### src/rtl/pipelined_addsub_nbits_if.sv
// pipelined_addsub_nbits_if: operand/result bundle of the segment-pipelined adder/subtractor
interface pipelined_addsub_nbits_if #(
    parameter int WIDTH = 14
);
    logic             ce_i;
    logic             in_valid_i;
    logic             mode_i;
    logic             cin_i;
    logic [WIDTH-1:0] ain_i;
    logic [WIDTH-1:0] bin_i;
    logic [WIDTH-1:0] sum_o;
    logic             carry_o;
    logic             overflow_o;
    logic             out_valid_o;

    modport master (
        output ce_i, in_valid_i, mode_i, cin_i, ain_i, bin_i,
        input  sum_o, carry_o, overflow_o, out_valid_o
    );

    modport slave (
        input  ce_i, in_valid_i, mode_i, cin_i, ain_i, bin_i,
        output sum_o, carry_o, overflow_o, out_valid_o
    );
endinterface

### src/rtl/pipelined_addsub_nbits.sv
// pipelined_addsub_nbits: segment-pipelined add/subtract with carry-in, valid tracking, signed overflow and optional saturation
module pipelined_addsub_nbits #(
    parameter int WIDTH    = 14,
    parameter int SEG_W    = 2,
    parameter int SATURATE = 0
) (
    input  logic                    clk_i,
    input  logic                    rst_ni,
    pipelined_addsub_nbits_if.slave bus
);
    localparam int NSEG = WIDTH / SEG_W;
    localparam int MSB  = SEG_W - 1;

    logic [WIDTH-1:0] b_eff;
    logic             cin0;
    logic [SEG_W-1:0] op_a    [NSEG];
    logic [SEG_W-1:0] op_b    [NSEG];
    logic             seg_ci  [NSEG];
    logic [SEG_W:0]   seg_add [NSEG];
    logic             seg_cy  [NSEG];
    logic [SEG_W-1:0] aligned [NSEG];
    logic [NSEG-1:0]  vld_q;
    logic             ov_q;
    logic             pos_q;
    logic [WIDTH-1:0] sum_raw;
    logic [WIDTH-1:0] sum_d;
    logic [WIDTH-1:0] sum_q;
    logic             carry_q;
    logic             ovf_q;
    logic             valid_q;

    assign b_eff = bus.mode_i ? ~bus.bin_i : bus.bin_i;
    assign cin0  = bus.mode_i | bus.cin_i;

    genvar s;
    for (s = 0; s < NSEG; s++) begin : g_seg
        logic [SEG_W-1:0] sum_seg_q;
        logic             cy_seg_q;
        if (s == 0) begin : g_head
            assign op_a[s]   = bus.ain_i[SEG_W-1:0];
            assign op_b[s]   = b_eff[SEG_W-1:0];
            assign seg_ci[s] = cin0;
        end else begin : g_skew
            logic [SEG_W-1:0] a_sk_q [s];
            logic [SEG_W-1:0] b_sk_q [s];
            // Delay this segment's operand slices by s stages so they meet the rippling carry.
            always_ff @(posedge clk_i or negedge rst_ni) begin
                if (!rst_ni) begin
                    for (int j = 0; j < s; j++) begin
                        a_sk_q[j] <= '0;
                        b_sk_q[j] <= '0;
                    end
                end else if (bus.ce_i) begin
                    a_sk_q[0] <= bus.ain_i[s*SEG_W +: SEG_W];
                    b_sk_q[0] <= b_eff[s*SEG_W +: SEG_W];
                    for (int j = 1; j < s; j++) begin
                        a_sk_q[j] <= a_sk_q[j-1];
                        b_sk_q[j] <= b_sk_q[j-1];
                    end
                end
            end
            assign op_a[s]   = a_sk_q[s-1];
            assign op_b[s]   = b_sk_q[s-1];
            assign seg_ci[s] = seg_cy[s-1];
        end
        assign seg_add[s] = {1'b0, op_a[s]} + {1'b0, op_b[s]} + {{SEG_W{1'b0}}, seg_ci[s]};
        // Register this segment's partial sum and the carry handed to the next segment.
        always_ff @(posedge clk_i or negedge rst_ni) begin
            if (!rst_ni) begin
                sum_seg_q <= '0;
                cy_seg_q  <= 1'b0;
            end else if (bus.ce_i) begin
                sum_seg_q <= seg_add[s][SEG_W-1:0];
                cy_seg_q  <= seg_add[s][SEG_W];
            end
        end
        assign seg_cy[s] = cy_seg_q;
        if (s == NSEG - 1) begin : g_tail
            assign aligned[s] = sum_seg_q;
        end else begin : g_deskew
            logic [SEG_W-1:0] dsk_q [NSEG-1-s];
            // Hold early slices back until the top segment has finished.
            always_ff @(posedge clk_i or negedge rst_ni) begin
                if (!rst_ni) begin
                    for (int j = 0; j < NSEG - 1 - s; j++) dsk_q[j] <= '0;
                end else if (bus.ce_i) begin
                    dsk_q[0] <= sum_seg_q;
                    for (int j = 1; j < NSEG - 1 - s; j++) dsk_q[j] <= dsk_q[j-1];
                end
            end
            assign aligned[s] = dsk_q[NSEG-2-s];
        end
    end

    // Top segment: carry into the MSB is recovered as a^b^sum at that bit; also note a positive-overflow direction.
    always_ff @(posedge clk_i or negedge rst_ni) begin
        if (!rst_ni) begin
            ov_q  <= 1'b0;
            pos_q <= 1'b0;
        end else if (bus.ce_i) begin
            ov_q  <= op_a[NSEG-1][MSB] ^ op_b[NSEG-1][MSB] ^ seg_add[NSEG-1][MSB] ^ seg_add[NSEG-1][SEG_W];
            pos_q <= ~(op_a[NSEG-1][MSB] | op_b[NSEG-1][MSB]);
        end
    end

    // Reassemble the aligned slices into the full-width result.
    always_comb begin
        sum_raw = '0;
        for (int i = 0; i < NSEG; i++) sum_raw[i*SEG_W +: SEG_W] = aligned[i];
    end

    assign sum_d = (SATURATE != 0 && ov_q)
                 ? (pos_q ? {1'b0, {(WIDTH-1){1'b1}}} : {1'b1, {(WIDTH-1){1'b0}}})
                 : sum_raw;

    // Valid bits ride alongside the data, one per stage.
    always_ff @(posedge clk_i or negedge rst_ni) begin
        if (!rst_ni) vld_q <= '0;
        else if (bus.ce_i) vld_q <= (vld_q << 1) | NSEG'(bus.in_valid_i);
    end

    // Final output register: result, unclamped flags and valid.
    always_ff @(posedge clk_i or negedge rst_ni) begin
        if (!rst_ni) begin
            sum_q   <= '0;
            carry_q <= 1'b0;
            ovf_q   <= 1'b0;
            valid_q <= 1'b0;
        end else if (bus.ce_i) begin
            sum_q   <= sum_d;
            carry_q <= seg_cy[NSEG-1];
            ovf_q   <= ov_q;
            valid_q <= vld_q[NSEG-1];
        end
    end

    assign bus.sum_o       = sum_q;
    assign bus.carry_o     = carry_q;
    assign bus.overflow_o  = ovf_q;
    assign bus.out_valid_o = valid_q;
endmodule

### src/flat_wrapper.sv
// flat-port wrapper written by rule: the top's interface ports become plain ports
module pipelined_addsub_nbits_flat 
#(
    parameter int WIDTH    = 14,
    parameter int SEG_W    = 2,
    parameter int SATURATE = 0
)
  (clk_i, rst_ni, bus_ce_i, bus_in_valid_i, bus_mode_i, bus_cin_i, bus_ain_i, bus_bin_i, bus_sum_o, bus_carry_o, bus_overflow_o, bus_out_valid_o);
  pipelined_addsub_nbits_if #(.WIDTH(WIDTH)) bus_i ();
  input  logic clk_i;
  input  logic rst_ni;
  input wire logic [$bits(bus_i.ce_i)-1:0] bus_ce_i;
  input wire logic [$bits(bus_i.in_valid_i)-1:0] bus_in_valid_i;
  input wire logic [$bits(bus_i.mode_i)-1:0] bus_mode_i;
  input wire logic [$bits(bus_i.cin_i)-1:0] bus_cin_i;
  input wire logic [$bits(bus_i.ain_i)-1:0] bus_ain_i;
  input wire logic [$bits(bus_i.bin_i)-1:0] bus_bin_i;
  output wire logic [$bits(bus_i.sum_o)-1:0] bus_sum_o;
  output wire logic [$bits(bus_i.carry_o)-1:0] bus_carry_o;
  output wire logic [$bits(bus_i.overflow_o)-1:0] bus_overflow_o;
  output wire logic [$bits(bus_i.out_valid_o)-1:0] bus_out_valid_o;
  assign bus_i.ce_i = bus_ce_i;
  assign bus_i.in_valid_i = bus_in_valid_i;
  assign bus_i.mode_i = bus_mode_i;
  assign bus_i.cin_i = bus_cin_i;
  assign bus_i.ain_i = bus_ain_i;
  assign bus_i.bin_i = bus_bin_i;
  assign bus_sum_o = bus_i.sum_o;
  assign bus_carry_o = bus_i.carry_o;
  assign bus_overflow_o = bus_i.overflow_o;
  assign bus_out_valid_o = bus_i.out_valid_o;
  pipelined_addsub_nbits #(.WIDTH(WIDTH), .SEG_W(SEG_W), .SATURATE(SATURATE)) u_core (.clk_i(clk_i), .rst_ni(rst_ni), .bus(bus_i));
endmodule
### config.mk
export PLATFORM = ihp-sg13g2
export DESIGN_NAME = pipelined_addsub_nbits_flat
export DESIGN_NICKNAME = d
export VERILOG_FILES = /design/src/rtl/pipelined_addsub_nbits_if.sv /design/src/rtl/pipelined_addsub_nbits.sv /design/src/flat_wrapper.sv
export SDC_FILE = /design/constraint.sdc
export NUM_CORES = 1
export LEC_CHECK = 0
export ABC_CLOCK_PERIOD_IN_PS = 1800
export BUFFER_PORTS_ARGS = -buffer_cell sg13g2_buf_2
export CAP_MARGIN = 20
export CORE_UTILIZATION = 47
export CTS_BUF_LIST = sg13g2_buf_4
export DETAILED_ROUTE_END_ITERATION = 6
export HOLD_SLACK_MARGIN = 0.15
export PLACE_DENSITY = 0.69
export SYNTH_ARGS = -nofsm -noshare
export SYNTH_HDL_FRONTEND = slang
export SYNTH_SLANG_ARGS = --single-unit
export TNS_END_PERCENT = 5
### constraint.sdc
create_clock -name clk_i -period 1.8 [get_ports clk_i]
set_clock_uncertainty 0.1 [all_clocks]
set_input_delay 0.09 -clock clk_i [delete_from_list [all_inputs] [get_ports clk_i]]
set_output_delay 0.09 -clock clk_i [all_outputs]
set_load 0.01 [all_outputs]
==> impl_metrics.prom, run 1 <==
# TYPE chip_impl_metric gauge
chip_impl_metric{name="grt_first_pass_wirelength",unit="µm"} 29000
chip_impl_metric{name="clk_pin_slew_worst_paths",unit="ns"} 0.04
chip_impl_metric{name="die-height",unit="µm"} 200
chip_impl_metric{name="power_leakage",unit="nW"} 824
chip_impl_metric{name="final_worst_slack",unit="ns"} 0.113
chip_impl_metric{name="timing.final.crit_share",unit="%"} 93.7
chip_impl_metric{name="crit_path_max_incr_delay",unit="ns"} 0.39
chip_impl_metric{name="grt_pass1_vias",unit=""} 4612
chip_impl_metric{name="wl",unit="µm"} 17800
chip_impl_info{name="path_cells",value="dlygate4sd3_1, buf_2, buf_8, inv_1, nor3_1, dlygate4sd3_1, a21oi_1, nand2b_1, dlygate4sd3_1"} 1
chip_impl_metric{name="syn-num-nets",unit=""} 505
chip_impl_info{name="final_common_cell",value="sg13g2_dfrbpq_1"} 1
chip_impl_metric{name="period_needed",unit="ns"} 1.69
chip_impl_info{name="cts.root.buffer_cell",value="sg13g2_buf_4"} 1
chip_impl_metric{name="irDropWorstVdd",unit="mV"} 5.60
chip_impl_metric{name="pin_count_of_the_biggest_net_entering_global_routing",unit=""} 17
chip_impl_info{name="worst_setup_path_startpoint",value="bus_ce_i"} 1
chip_impl_info{name="tritoncts",value="built"} 1
chip_impl_metric{name="yosys_warnings",unit=""} 1
chip_impl_metric{name="postSynthRegisterBits",unit=""} 172
chip_impl_metric{name="clock_tree.buffer_depth",unit=""} 3
chip_impl_metric{name="count_of_cells_along_the_worst_register_to_register_path",unit=""} 4
chip_impl_metric{name="syn_inst",unit=""} 471
chip_impl_metric{name="core-area",unit="µm²"} 26700
chip_impl_metric{name="totalPowerFinal",unit="mW"} 10.6
chip_impl_metric{name="cellPowerDensity",unit="nW/µm²"} 689
chip_impl_metric{name="design.portCount",unit=""} 51
chip_impl_metric{name="routabilityCongestion",unit=""} 0.472
chip_impl_info{name="critical-path-slowest-cell",value="sg13g2_dlygate4sd3_1"} 1
chip_impl_metric{name="port_buffers",unit=""} 50
chip_impl_metric{name="wl_metal4",unit="µm"} 160
chip_impl_metric{name="fin_tns_setup",unit="ns"} 0
chip_impl_metric{name="synth.lib_cells_used.distinct",unit=""} 20
chip_impl_metric{name="metal3_wirelength",unit="µm"} 7810
chip_impl_metric{name="num_vias",unit=""} 4114
chip_impl_info{name="worstHoldPathType",value="in2reg"} 1
chip_impl_metric{name="htreeDepth",unit=""} 5
chip_impl_metric{name="syn_avg_cell_area",unit="µm²"} 27.0
chip_impl_metric{name="routed_length_on_metal2",unit="µm"} 9810
chip_impl_metric{name="mappedNetlistArea",unit="µm²"} 12700
chip_impl_metric{name="tot_gr_track_use",unit="%"} 6.21
chip_impl_metric{name="fanout_violations",unit=""} 1
chip_impl_metric{name="finalNetCount",unit=""} 716
chip_impl_metric{name="floorplan.tapcells",unit=""} 0
chip_impl_info{name="crit_reg_reg_startpoint",value="u_core.g_seg[5].cy_seg_q"} 1
chip_impl_metric{name="tritoncts.num_buffers",unit=""} 49
chip_impl_info{name="hp-start",value="bus_bin_i[4]"} 1
chip_impl_metric{name="critical_path_arrival",unit="ns"} 1.85
chip_impl_metric{name="drc",unit=""} 0
chip_impl_metric{name="drt_iter0_drc",unit=""} 142
chip_impl_metric{name="post_drt_wl_per_cell",unit="µm"} 25.7
chip_impl_metric{name="num_rows",unit=""} 43
chip_impl_metric{name="postCtsSetupRepairBufs",unit=""} 0
chip_impl_metric{name="yosysSeqAreaShare",unit="%"} 66.2
chip_impl_metric{name="dpl_worst_slack",unit="ns"} 0.600
chip_impl_metric{name="maxCapViolCount",unit=""} 0
chip_impl_metric{name="initial_utilization",unit="%"} 47.7
chip_impl_metric{name="dieArea",unit="µm²"} 39800
chip_impl_info{name="start_kind",value="primary input"} 1
chip_impl_metric{name="multiInputGateArea",unit="µm²"} 4080
chip_impl_metric{name="register_area",unit="µm²"} 8430
chip_impl_metric{name="vias_per_cell",unit=""} 5.95
chip_impl_metric{name="cp_data_required_time",unit="ns"} 1.97
chip_impl_info{name="crit_top_cell",value="sg13g2_dlygate4sd3_1"} 1
chip_impl_metric{name="fin_util",unit="%"} 57.5
chip_impl_info{name="synth_top_cells_by_area",value="sg13g2_dfrbpq_1 (66%), sg13g2_mux2_1 (22%), sg13g2_xnor2_1 (4.2%), sg13g2_a21oi_1 (1.6%), sg13g2_buf_2 (1.3%)"} 1
chip_impl_metric{name="synthDominantCellAreaShare",unit="%"} 66.2
chip_impl_metric{name="clock_sinks",unit=""} 172
chip_impl_metric{name="die_width",unit="µm"} 200
chip_impl_metric{name="max_slew.worst_pin.slew",unit="ns"} 0.267
chip_impl_metric{name="post-dp-hpwl",unit="µm"} 12200
chip_impl_info{name="topRoutingLayerUsed",value="Metal4"} 1
chip_impl_metric{name="setup-violations-final",unit=""} 0
chip_impl_metric{name="clock.fmax",unit="GHz"} 0.593
chip_impl_metric{name="global_route.overflow_total",unit=""} 0
chip_impl_info{name="worst_setup_path_end_kind",value="flip-flop"} 1
chip_impl_metric{name="number_of_antenna_cells_inserted",unit=""} 0
chip_impl_metric{name="cts_hold_buffers",unit=""} 64
chip_impl_info{name="synth_largest_area_cell",value="sg13g2_dfrbpq_1"} 1
chip_impl_metric{name="drt_first_pass_iters",unit=""} 4
chip_impl_metric{name="hold_depth",unit=""} 4
chip_impl_info{name="status",value="finished, violations left"} 1
chip_impl_metric{name="grt_antenna_before_repair",unit=""} 0
chip_impl_metric{name="final_antenna_net_count",unit=""} 0
chip_impl_metric{name="timing.max_slew.rel_slack",unit="%"} 89.3
chip_impl_metric{name="finalHoldViolCount",unit=""} 0
chip_impl_metric{name="layout.filler_cells",unit=""} 1324
chip_impl_metric{name="timing.final.max_slew_violations",unit=""} 0
chip_impl_metric{name="cts-resized-gates",unit=""} 0
chip_impl_info{name="unrepaired_setup_endpoints_after_global_routing",value="no"} 1
chip_impl_metric{name="area.growth.synth_to_final",unit="%"} 20.6
chip_impl_info{name="failed_checks",value="fanout limit"} 1
chip_impl_info{name="timing_worst_setup_path_type",value="in2reg"} 1
chip_impl_metric{name="highest_net_fanout_along_the_worst_path",unit=""} 8
chip_impl_metric{name="hold_slack",unit="ns"} 0.189
chip_impl_info{name="layout.cells.most_common_list",value="sg13g2_dfrbpq_1 (172), sg13g2_mux2_1 (155), sg13g2_dlygate4sd3_1 (67)"} 1
chip_impl_metric{name="final_layout_size_suffix_gt1_share",unit="%"} 15.3
chip_impl_metric{name="clk_latency",unit="ns"} 0.39
==> worst paths after layout <==
| check | end | slack, ns |
|---|---|---|
| setup / recovery | u_core.g_seg[0].cy_seg_q | 0.11 |
| hold / removal | u_core.g_seg[2].g_skew.b_sk_q[2] | 0.19 |
| setup reg to reg | u_core.ov_q | 0.79 |
| hold reg to reg | u_core.g_seg[2].g_skew.b_sk_q[2] | 0.20 |
| max in group asynchronous | u_core.g_seg[1].g_skew.a_sk_q[0] | 0.72 |
| min in group asynchronous | u_core.g_seg[1].g_deskew.dsk_q[5] | 0.39 |
==> logic make-up (layout without fill, tap and decap cells) <==
logic type | count (synthesis) | after routing | share of synthesized area (%)
buffers and inverters | 26 | 247 | 1.84
multiplexers | 155 | 155 | 22.1
AND/OR/NAND/NOR | 40 | 40 | 2.52
flip-flops | 172 | 172 | 66.2
XOR/XNOR | 40 | 40 | 4.56
AO/OA/AOI/OAI | 38 | 38 | 2.84
==> cells in the mapped netlist <==
library cell     instances
sg13g2_dfrbpq_1        172
sg13g2_mux2_1          155
sg13g2_xnor2_1          37
sg13g2_a21oi_1          23
sg13g2_nor2_1           22
sg13g2_buf_2            18
sg13g2_o21ai_1          11
sg13g2_nand2_1           7
sg13g2_buf_1             5
sg13g2_a21o_1            3
sg13g2_nor2b_1           3
sg13g2_nor3_1            3
sg13g2_xor2_1            3
sg13g2_inv_1             2
sg13g2_nand2b_1          2
sg13g2_a221oi_1          1
sg13g2_and4_1            1
sg13g2_buf_8             1
sg13g2_or2_1             1
sg13g2_or4_1             1
==> metrics by stage <==
stage               area [µm²]  std cells
finish                   15400        692
global placement         13500        564
floorplan                12700        471
detailed placement       13500        564
CTS                      15300        689
global route             15400        692
==> worst max-delay path: cells and delay by family <==
kind	cells	cell delay, ns
buffers and inverters	6	1.54
AOI/OAI and AO/OA	1	0.07
and+or+nand+nor	2	0.15
==> per-layer routing <==
metal	track usage, %	vias up
Metal1	-	2222
Metal2	15.5	1868
Metal4	0	0
Metal3	9.89	24
Metal5	0	-
==> sequential cells by signal, summed over array words and instances (netlist names) <==
signal,cells
u_core.bus.out_valid_o,1
u_core.aligned,10
u_core.g_seg.g_skew.b_sk_q,42
u_core.vld_q,7
u_core.g_seg.cy_seg_q,7
u_core.g_seg.sum_seg_q,14
u_core.bus.sum_o,14
u_core.bus.carry_o,1
u_core.g_seg.g_deskew.dsk_q,32
u_core.ov_q,1
u_core.bus.overflow_o,1
u_core.g_seg.g_skew.a_sk_q,42
==> power by group <==
part           internal (mW)  switching, mW  total, mW
logic                   1.00          0.502       1.50
clock network           1.01          0.899       1.91
registers               6.71          0.459       7.17
==> cell type report <==
cell class              instances  area share [%]
flip-flops and latches        172            54.9
multi-input cells             273            26.5
repair buffers                184            13.5
clock buffers                  49            4.63
clock inverters                12           0.425
inverters                       2          0.0709
(Power assumes the default switching activity.)
==> run 2: changes to the inputs <==
Settings changed: ABC_CLOCK_PERIOD_IN_PS 1800 to 1500, CTS_CLUSTER_SIZE from default to 7, PLACE_DENSITY 0.69 to 0.72, REMOVE_ABC_BUFFERS from default to 1.
Clock period 1.8 ns to 1.5 ns, I/O delays scaled along.
==> run 2 against run 1 <==
Compared with the run above:
- combinational power grew 23%
- cell count grew 3.8%
- worst hold slack better by 0.018 ns
- setup slack worse by 0.15 ns
- clock power is 21% higher
- cell area up 2.9%
- flip-flop and latch count did not move
- sequential power increased by 20%
- die area did not move
- non-clock buffer count increased by 26
- count of clock-buffer cells in the layout is the same
- the run ends with fanout limit, setup timing unresolved
- first-iteration DRC count down 4.9%
==> impl_metrics.prom, run 2 (same netlist as run 1, synthesis figures left out) <==
# TYPE chip_impl_metric gauge
chip_impl_metric{name="num_rows",unit=""} 43
chip_impl_metric{name="setup-violations-final",unit=""} 1
chip_impl_info{name="failed_checks",value="fanout limit, setup timing"} 1
chip_impl_info{name="crit_reg_reg_startpoint",value="u_core.g_seg[5].cy_seg_q"} 1
chip_impl_metric{name="area.growth.synth_to_final",unit="%"} 24.1
chip_impl_metric{name="finalHoldViolCount",unit=""} 0
chip_impl_info{name="start_kind",value="primary input"} 1
chip_impl_metric{name="max_slew.worst_pin.slew",unit="ns"} 0.272
chip_impl_metric{name="count_of_cells_along_the_worst_register_to_register_path",unit=""} 4
chip_impl_metric{name="dieArea",unit="µm²"} 39800
chip_impl_metric{name="core-area",unit="µm²"} 26700
chip_impl_metric{name="timing.max_slew.rel_slack",unit="%"} 89.1
chip_impl_info{name="cts.root.buffer_cell",value="sg13g2_buf_4"} 1
chip_impl_metric{name="final_antenna_net_count",unit=""} 0
chip_impl_info{name="final_common_cell",value="sg13g2_dfrbpq_1"} 1
chip_impl_metric{name="critical_path_arrival",unit="ns"} 1.72
chip_impl_info{name="unrepaired_setup_endpoints_after_global_routing",value="yes"} 1
chip_impl_metric{name="timing.final.max_slew_violations",unit=""} 0
chip_impl_metric{name="dpl_worst_slack",unit="ns"} 0.396
chip_impl_metric{name="power_leakage",unit="nW"} 813
chip_impl_metric{name="die-height",unit="µm"} 200
chip_impl_metric{name="post_drt_wl_per_cell",unit="µm"} 25.7
chip_impl_metric{name="drc",unit=""} 0
chip_impl_info{name="status",value="finished, violations left"} 1
chip_impl_metric{name="clk_latency",unit="ns"} 0.40
chip_impl_metric{name="final_worst_slack",unit="ns"} -0.0340
chip_impl_info{name="tritoncts",value="built"} 1
chip_impl_metric{name="timing.final.crit_share",unit="%"} 102
chip_impl_info{name="largestRegisters",value="u_core.g_seg.g_skew.a_sk_q: 42 flops, u_core.g_seg.g_skew.b_sk_q: 42 flops, u_core.g_seg.g_deskew.dsk_q: 32 flops"} 1
chip_impl_metric{name="num_vias",unit=""} 4241
chip_impl_metric{name="cts-resized-gates",unit=""} 0
chip_impl_metric{name="period_needed",unit="ns"} 1.53
chip_impl_info{name="layout.cells.most_common_list",value="sg13g2_dfrbpq_1 (172), sg13g2_mux2_1 (155), sg13g2_dlygate4sd3_1 (92)"} 1
chip_impl_metric{name="hold_depth",unit=""} 2
chip_impl_metric{name="routabilityCongestion",unit=""} 0.498
chip_impl_info{name="worst_setup_path_end_kind",value="flip-flop"} 1
chip_impl_metric{name="global_route.overflow_total",unit=""} 0
chip_impl_info{name="worstHoldPathType",value="reg2reg"} 1
chip_impl_metric{name="wl",unit="µm"} 18500
chip_impl_metric{name="highest_net_fanout_along_the_worst_path",unit=""} 3
chip_impl_metric{name="grt_first_pass_wirelength",unit="µm"} 29300
chip_impl_metric{name="clock_sinks",unit=""} 172
chip_impl_metric{name="clock_tree.buffer_depth",unit=""} 3
chip_impl_info{name="holdPathEnd",value="u_core.ov_q"} 1
chip_impl_metric{name="fanout_violations",unit=""} 1
chip_impl_info{name="timing_worst_setup_path_type",value="in2reg"} 1
chip_impl_info{name="hp-start",value="u_core.ov_q"} 1
chip_impl_metric{name="clock.fmax",unit="GHz"} 0.652
chip_impl_metric{name="tritoncts.num_buffers",unit=""} 49
chip_impl_metric{name="drt_iter0_drc",unit=""} 135
chip_impl_metric{name="die_width",unit="µm"} 200
chip_impl_metric{name="cp_data_required_time",unit="ns"} 1.68
chip_impl_metric{name="clk_pin_slew_worst_paths",unit="ns"} 0.04
chip_impl_metric{name="number_of_antenna_cells_inserted",unit=""} 0
chip_impl_metric{name="dp.cells",unit=""} 565
chip_impl_info{name="reg2reg_to",value="u_core.ov_q"} 1
chip_impl_metric{name="vias_per_cell",unit=""} 5.91
chip_impl_metric{name="finalNetCount",unit=""} 742
chip_impl_metric{name="finalNonFillerCells",unit=""} 718
chip_impl_metric{name="tot_gr_track_use",unit="%"} 6.32
chip_impl_metric{name="initial_utilization",unit="%"} 47.7
chip_impl_metric{name="pin_count_of_the_biggest_net_entering_global_routing",unit=""} 17
chip_impl_metric{name="cellPowerDensity",unit="nW/µm²"} 810
chip_impl_metric{name="postCtsSetupRepairBufs",unit=""} 0
chip_impl_metric{name="grt_antenna_before_repair",unit=""} 0
chip_impl_metric{name="irDropWorstVdd",unit="mV"} 11.1
chip_impl_metric{name="drt_first_pass_iters",unit=""} 4
chip_impl_metric{name="maxCapViolCount",unit=""} 0
chip_impl_metric{name="htreeDepth",unit=""} 5
chip_impl_metric{name="grt_pass1_vias",unit=""} 4772
chip_impl_metric{name="final_layout_size_suffix_gt1_share",unit="%"} 16.0
chip_impl_metric{name="reg2reg_setup_slack",unit="ns"} 0.51
chip_impl_metric{name="port_buffers",unit=""} 50
chip_impl_metric{name="design.portCount",unit=""} 51
chip_impl_metric{name="post-dp-hpwl",unit="µm"} 12100
chip_impl_metric{name="floorplan.tapcells",unit=""} 0
run 2: changes by cell type in the layout (fill, tap and decap cells not counted):
| cell | delta |
|---|---|
| sg13g2_buf_2 | +6 |
| sg13g2_buf_4 | +3 |
| sg13g2_dlygate4sd3_1 | +25 |
| sg13g2_buf_1 | -8 |
run 2: timing repair:
action	in CTS	in global routing
endpoints found under the hold margin	114	3
endpoints found under the setup margin	0	2
hold buffers	90	5
run 2: power by group:
part	switching, mW	total [mW]	internal (mW)
clock	1.10	2.32	1.22
sequential	0.566	8.62	8.05
combinational	0.606	1.85	1.25
run 2: metrics by stage:
stage	power [mW]	hold WS, ns	util (%)	instance area (µm²)	setup TNS, ns
floorplan	9.67	0.0468	-	12500	0
global placement	10.3	0.164	50.7	13500	0
detailed placement	10.4	0.169	50.7	13500	0
CTS	12.9	0.162	59.1	15800	0
global route	13.3	0.221	59.2	15800	-0.0217
finish	12.8	0.207	59.2	15800	-0.0340
run 2: per-layer routing:
metal / share of wire [%] / up-vias / wire, µm / global-route usage, %
Metal3: 42 / 36 / 7690 / 9.58
Metal2: 57 / 1936 / 10600 / 16.2
Metal1: - / 2269 / - / -
Metal4: 1.3 / 0 / 233 / 0.189
Metal5: 0 / - / 0 / 0
run 2: worst max-delay path, stage by stage:
cell,delay (ns)
sg13g2_dlygate4sd3_1,0.37
sg13g2_buf_2,0.08
sg13g2_xnor2_1,0.16
sg13g2_nor3_1,0.14
sg13g2_dlygate4sd3_1,0.41
sg13g2_a21oi_1,0.04
sg13g2_dlygate4sd3_1,0.39
sg13g2_nand2b_1,0.04
run 2: worst max-delay path by stage:
stage / end / cells after the start / from
2_1_floorplan: u_core.ov_q / 4 / u_core.g_seg[5].cy_seg_q
3_3_place_gp: u_core.bus.sum_o[8] / 5 / bus_ce_i
3_5_place_dp: u_core.g_seg[4].g_skew.a_sk_q[2] / 5 / bus_ce_i
4_1_cts: u_core.g_seg[0].sum_seg_q[1] / 8 / bus_bin_i[0]
5_1_grt: u_core.g_seg[0].cy_seg_q / 8 / bus_bin_i[1]
6_report: u_core.g_seg[0].cy_seg_q / 8 / bus_bin_i[1]
run 2: layout make-up:
| cell class | instances | area (µm²) |
|---|---|---|
| Clock buffer | 49 | 711 |
| Clock inverter | 12 | 65.3 |
| Fill cell | 1255 | 10900 |
| Inverter | 2 | 10.9 |
| Multi-Input combinational cell | 273 | 4080 |
| Sequential cell | 172 | 8430 |
| Timing Repair Buffer | 210 | 2510 |
==> run 3: changes to the inputs <==
Settings changed: ABC_AREA from default to 1, BUFFER_PORTS_ARGS -buffer_cell sg13g2_buf_2 to -buffer_cell sg13g2_buf_4, SETUP_SLACK_MARGIN from default to 0.5.
==> run 3 against run 2 <==
Compared with the run above:
- area after synthesis up 1.2%
- first-iteration DRC count up 130%
- setup slack better by 0.54 ns
- cell count up 32%
- the run ends with fanout limit unresolved
- clock power about the same
- largest cell class unchanged
- critical endpoint is now u_core.g_seg[1].cy_seg_q
- die area up 1.0%
==> impl_metrics.prom, run 3 <==
# TYPE chip_impl_metric gauge
chip_impl_info{name="failed_checks",value="fanout limit"} 1
chip_impl_metric{name="irDropWorstVdd",unit="mV"} 4.90
chip_impl_metric{name="pin_count_of_the_biggest_net_entering_global_routing",unit=""} 17
chip_impl_metric{name="finalInstanceArea",unit="µm²"} 16600
chip_impl_metric{name="layout.filler_cells",unit=""} 1293
chip_impl_metric{name="floorplan.tapcells",unit=""} 0
chip_impl_metric{name="crit_path_max_incr_delay",unit="ns"} 0.21
chip_impl_metric{name="port_buffers",unit=""} 50
chip_impl_metric{name="register_area",unit="µm²"} 8430
chip_impl_metric{name="num_rows",unit=""} 43
chip_impl_metric{name="yosysSeqAreaShare",unit="%"} 65.4
chip_impl_metric{name="final_worst_slack",unit="ns"} 0.503
chip_impl_metric{name="multiInputGateArea",unit="µm²"} 3780
chip_impl_metric{name="area.growth.synth_to_final",unit="%"} 28.6
chip_impl_info{name="start_kind",value="flip-flop"} 1
chip_impl_metric{name="clk_pin_slew_worst_paths",unit="ns"} 0.05
chip_impl_metric{name="drt_iter0_drc",unit=""} 316
chip_impl_metric{name="global_route.overflow_total",unit=""} 0
chip_impl_metric{name="cp_data_required_time",unit="ns"} 1.68
chip_impl_metric{name="routabilityCongestion",unit=""} 0.478
chip_impl_metric{name="timing.final.max_slew_violations",unit=""} 0
chip_impl_info{name="unrepaired_setup_endpoints_after_global_routing",value="yes"} 1
chip_impl_info{name="path_cells",value="xor2_1, nand2_1, a21o_1, nand2_1, nand2_1, nand2_1"} 1
chip_impl_metric{name="clock.fmax",unit="GHz"} 1.00
chip_impl_metric{name="power_leakage",unit="nW"} 772
chip_impl_metric{name="highest_net_fanout_along_the_worst_path",unit=""} 3
chip_impl_metric{name="vias_per_cell",unit=""} 5.55
chip_impl_info{name="status",value="finished, violations left"} 1
chip_impl_info{name="tritoncts",value="built"} 1
chip_impl_metric{name="clock_tree.buffer_depth",unit=""} 3
chip_impl_metric{name="die-height",unit="µm"} 201
chip_impl_metric{name="post_drt_wl_per_cell",unit="µm"} 21.2
chip_impl_metric{name="metal3_wirelength",unit="µm"} 8250
chip_impl_info{name="synth.most_common_cell",value="sg13g2_dfrbpq_1"} 1
chip_impl_metric{name="clock_sinks",unit=""} 172
chip_impl_metric{name="grt_first_pass_wirelength",unit="µm"} 33700
chip_impl_metric{name="htreeDepth",unit=""} 5
chip_impl_metric{name="finalNetCount",unit=""} 973
chip_impl_metric{name="routed_length_on_metal2",unit="µm"} 11500
chip_impl_info{name="critical-path-slowest-cell",value="sg13g2_dfrbpq_1"} 1
chip_impl_metric{name="postSynthRegisterBits",unit=""} 172
chip_impl_metric{name="wl",unit="µm"} 20100
chip_impl_metric{name="tot_gr_track_use",unit="%"} 7.05
chip_impl_metric{name="finalHoldViolCount",unit=""} 0
chip_impl_metric{name="final_antenna_net_count",unit=""} 0
chip_impl_metric{name="core-area",unit="µm²"} 26800
chip_impl_metric{name="drc",unit=""} 0
chip_impl_metric{name="post-dp-hpwl",unit="µm"} 13200
chip_impl_metric{name="mappedNetlistArea",unit="µm²"} 12900
chip_impl_metric{name="syn_avg_cell_area",unit="µm²"} 19.3
chip_impl_info{name="synth_common_cells",value="sg13g2_dfrbpq_1 (172), sg13g2_nand2_1 (98), sg13g2_nor2_1 (74), sg13g2_a21oi_1 (71), sg13g2_o21ai_1 (70)"} 1
chip_impl_metric{name="grt_antenna_before_repair",unit=""} 0
chip_impl_info{name="layout.cells.most_common_list",value="sg13g2_dfrbpq_1 (170), sg13g2_dlygate4sd3_1 (107), sg13g2_buf_4 (99)"} 1
chip_impl_metric{name="setup-violations-final",unit=""} 0
chip_impl_metric{name="fin_tns_setup",unit="ns"} 0
chip_impl_metric{name="dieArea",unit="µm²"} 40300
chip_impl_info{name="final_common_cell",value="sg13g2_dfrbpq_1"} 1
chip_impl_metric{name="synth.lib_cells_used.distinct",unit=""} 23
chip_impl_metric{name="clk_latency",unit="ns"} 0.40
chip_impl_metric{name="wl_metal4",unit="µm"} 360
chip_impl_info{name="synth_top_cells_by_area",value="sg13g2_dfrbpq_1 (65%), sg13g2_nand2_1 (5.5%), sg13g2_a21oi_1 (5.0%), sg13g2_mux2_1 (4.9%), sg13g2_o21ai_1 (4.9%)"} 1
chip_impl_info{name="cts.root.buffer_cell",value="sg13g2_buf_4"} 1
chip_impl_info{name="largestRegisters",value="u_core.g_seg.g_skew.a_sk_q: 42 flops, u_core.g_seg.g_skew.b_sk_q: 42 flops, u_core.g_seg.g_deskew.dsk_q: 32 flops"} 1
chip_impl_metric{name="dpl_worst_slack",unit="ns"} 0.391
chip_impl_metric{name="synthDominantCellAreaShare",unit="%"} 65.4
chip_impl_metric{name="syn_inst",unit=""} 668
chip_impl_metric{name="cellPowerDensity",unit="nW/µm²"} 676
chip_impl_metric{name="max_slew.worst_pin.slew",unit="ns"} 0.241
chip_impl_metric{name="maxCapViolCount",unit=""} 0
chip_impl_metric{name="final_layout_size_suffix_gt1_share",unit="%"} 12.6
chip_impl_metric{name="timing.max_slew.rel_slack",unit="%"} 90.4
chip_impl_metric{name="timing.final.crit_share",unit="%"} 66.5
chip_impl_info{name="worst_setup_path_end_kind",value="flip-flop"} 1
chip_impl_info{name="ys.flop_type",value="sg13g2_dfrbpq_1"} 1
chip_impl_metric{name="grt_pass1_vias",unit=""} 5581
chip_impl_info{name="crit_top_cell",value="sg13g2_nand2_1"} 1
chip_impl_metric{name="period_needed",unit="ns"} 0.997
chip_impl_metric{name="die_width",unit="µm"} 201
chip_impl_metric{name="num_vias",unit=""} 5265
chip_impl_metric{name="drt_first_pass_iters",unit=""} 4
chip_impl_metric{name="tritoncts.num_buffers",unit=""} 49
chip_impl_metric{name="initial_utilization",unit="%"} 48.0
chip_impl_metric{name="design.portCount",unit=""} 51
chip_impl_metric{name="yosys_warnings",unit=""} 1
chip_impl_info{name="synth_largest_area_cell",value="sg13g2_dfrbpq_1"} 1
chip_impl_metric{name="number_of_antenna_cells_inserted",unit=""} 0
chip_impl_metric{name="dpl_cell_area",unit="µm²"} 14000
chip_impl_metric{name="fanout_violations",unit=""} 1
chip_impl_info{name="worstHoldPathType",value="reg2reg"} 1
chip_impl_metric{name="critical_path_arrival",unit="ns"} 1.18
chip_impl_info{name="timing_worst_setup_path_type",value="reg2reg"} 1
## run 3: area by class of cell
class | instances | share of cell area (%)
inverter | 63 | 2.07
clock buffer | 49 | 4.29
sequential | 172 | 50.8
clock inverter | 12 | 0.394
multi-input combinational | 397 | 22.8
timing repair buffer | 256 | 19.6
## run 3: cell families after synthesis
| family | share of synthesized area (%) |
|---|---|
| xor gates and xnor gates | 3.15 |
| AOI/OAI and AO/OA | 10.2 |
| buffers and inverters | 5.32 |
| and+or+nand+nor | 11.0 |
| muxes | 4.93 |
| DFF | 65.4 |
## run 3: timing repair
item                       CTS  global route
setup endpoints to repair    1            10
hold buffers               106             1
hold endpoints to repair   151             1
pin swaps                    2             3
gates resized for setup      2             1
setup buffers                8             1
## run 3: worst paths after layout
check                                            startpoint                          endpoint  slack, ns  depth (start not counted)
setup / recovery           u_core.g_seg[1].g_skew.b_sk_q[0]          u_core.g_seg[1].cy_seg_q       0.50                          6
hold / removal             u_core.g_seg[3].g_skew.b_sk_q[2]  u_core.g_seg[3].g_skew.b_sk_q[0]       0.17                          2
setup reg to reg           u_core.g_seg[1].g_skew.b_sk_q[0]          u_core.g_seg[1].cy_seg_q       0.50                          6
hold reg to reg            u_core.g_seg[3].g_skew.b_sk_q[2]  u_core.g_seg[3].g_skew.b_sk_q[0]       0.17                          2
max in group asynchronous                            rst_ni  u_core.g_seg[4].g_skew.b_sk_q[1]       0.62                          4
min in group asynchronous                            rst_ni      u_core.g_seg[3].sum_seg_q[0]       0.32                          3
## run 3: where the power goes
group          switching [mW]  internal, mW
clock network            1.11          1.22
registers               0.270          7.17
logic                   0.633         0.812
total                    2.01          9.20
## run 3: critical path: cells and delay by family, from the launching register on
family	cells	cell delay [ns]
AO/OA/AOI/OAI	1	0.13
flip-flops	1	0.21
AND/OR/NAND/NOR	4	0.29
XOR/XNOR	1	0.16
## run 3: stage by stage
| stage | power (mW) | hold slack, ns | util (%) | std cells |
|---|---|---|---|---|
| 6_report | 11.2 | 0.175 | 61.8 | 949 |
| 3_5_place_dp | 8.65 | 0.144 | 52.1 | 772 |
| 4_1_cts | 11.3 | 0.150 | 61.7 | 947 |
| 5_1_grt | 11.7 | 0.154 | 61.8 | 949 |
| 3_3_place_gp | 8.57 | 0.140 | 52.1 | 772 |
| 2_1_floorplan | 8.07 | 0.0468 | - | 632 |
## run 3: layer usage
| layer | vias to the layer above | share of wire, % | global-route usage (%) |
|---|---|---|---|
| Metal5 | - | 0 | 0 |
| Metal4 | 0 | 1.8 | 0 |
| Metal3 | 65 | 41 | 10.6 |
| Metal2 | 2354 | 57 | 18.5 |
| Metal1 | 2846 | - | - |
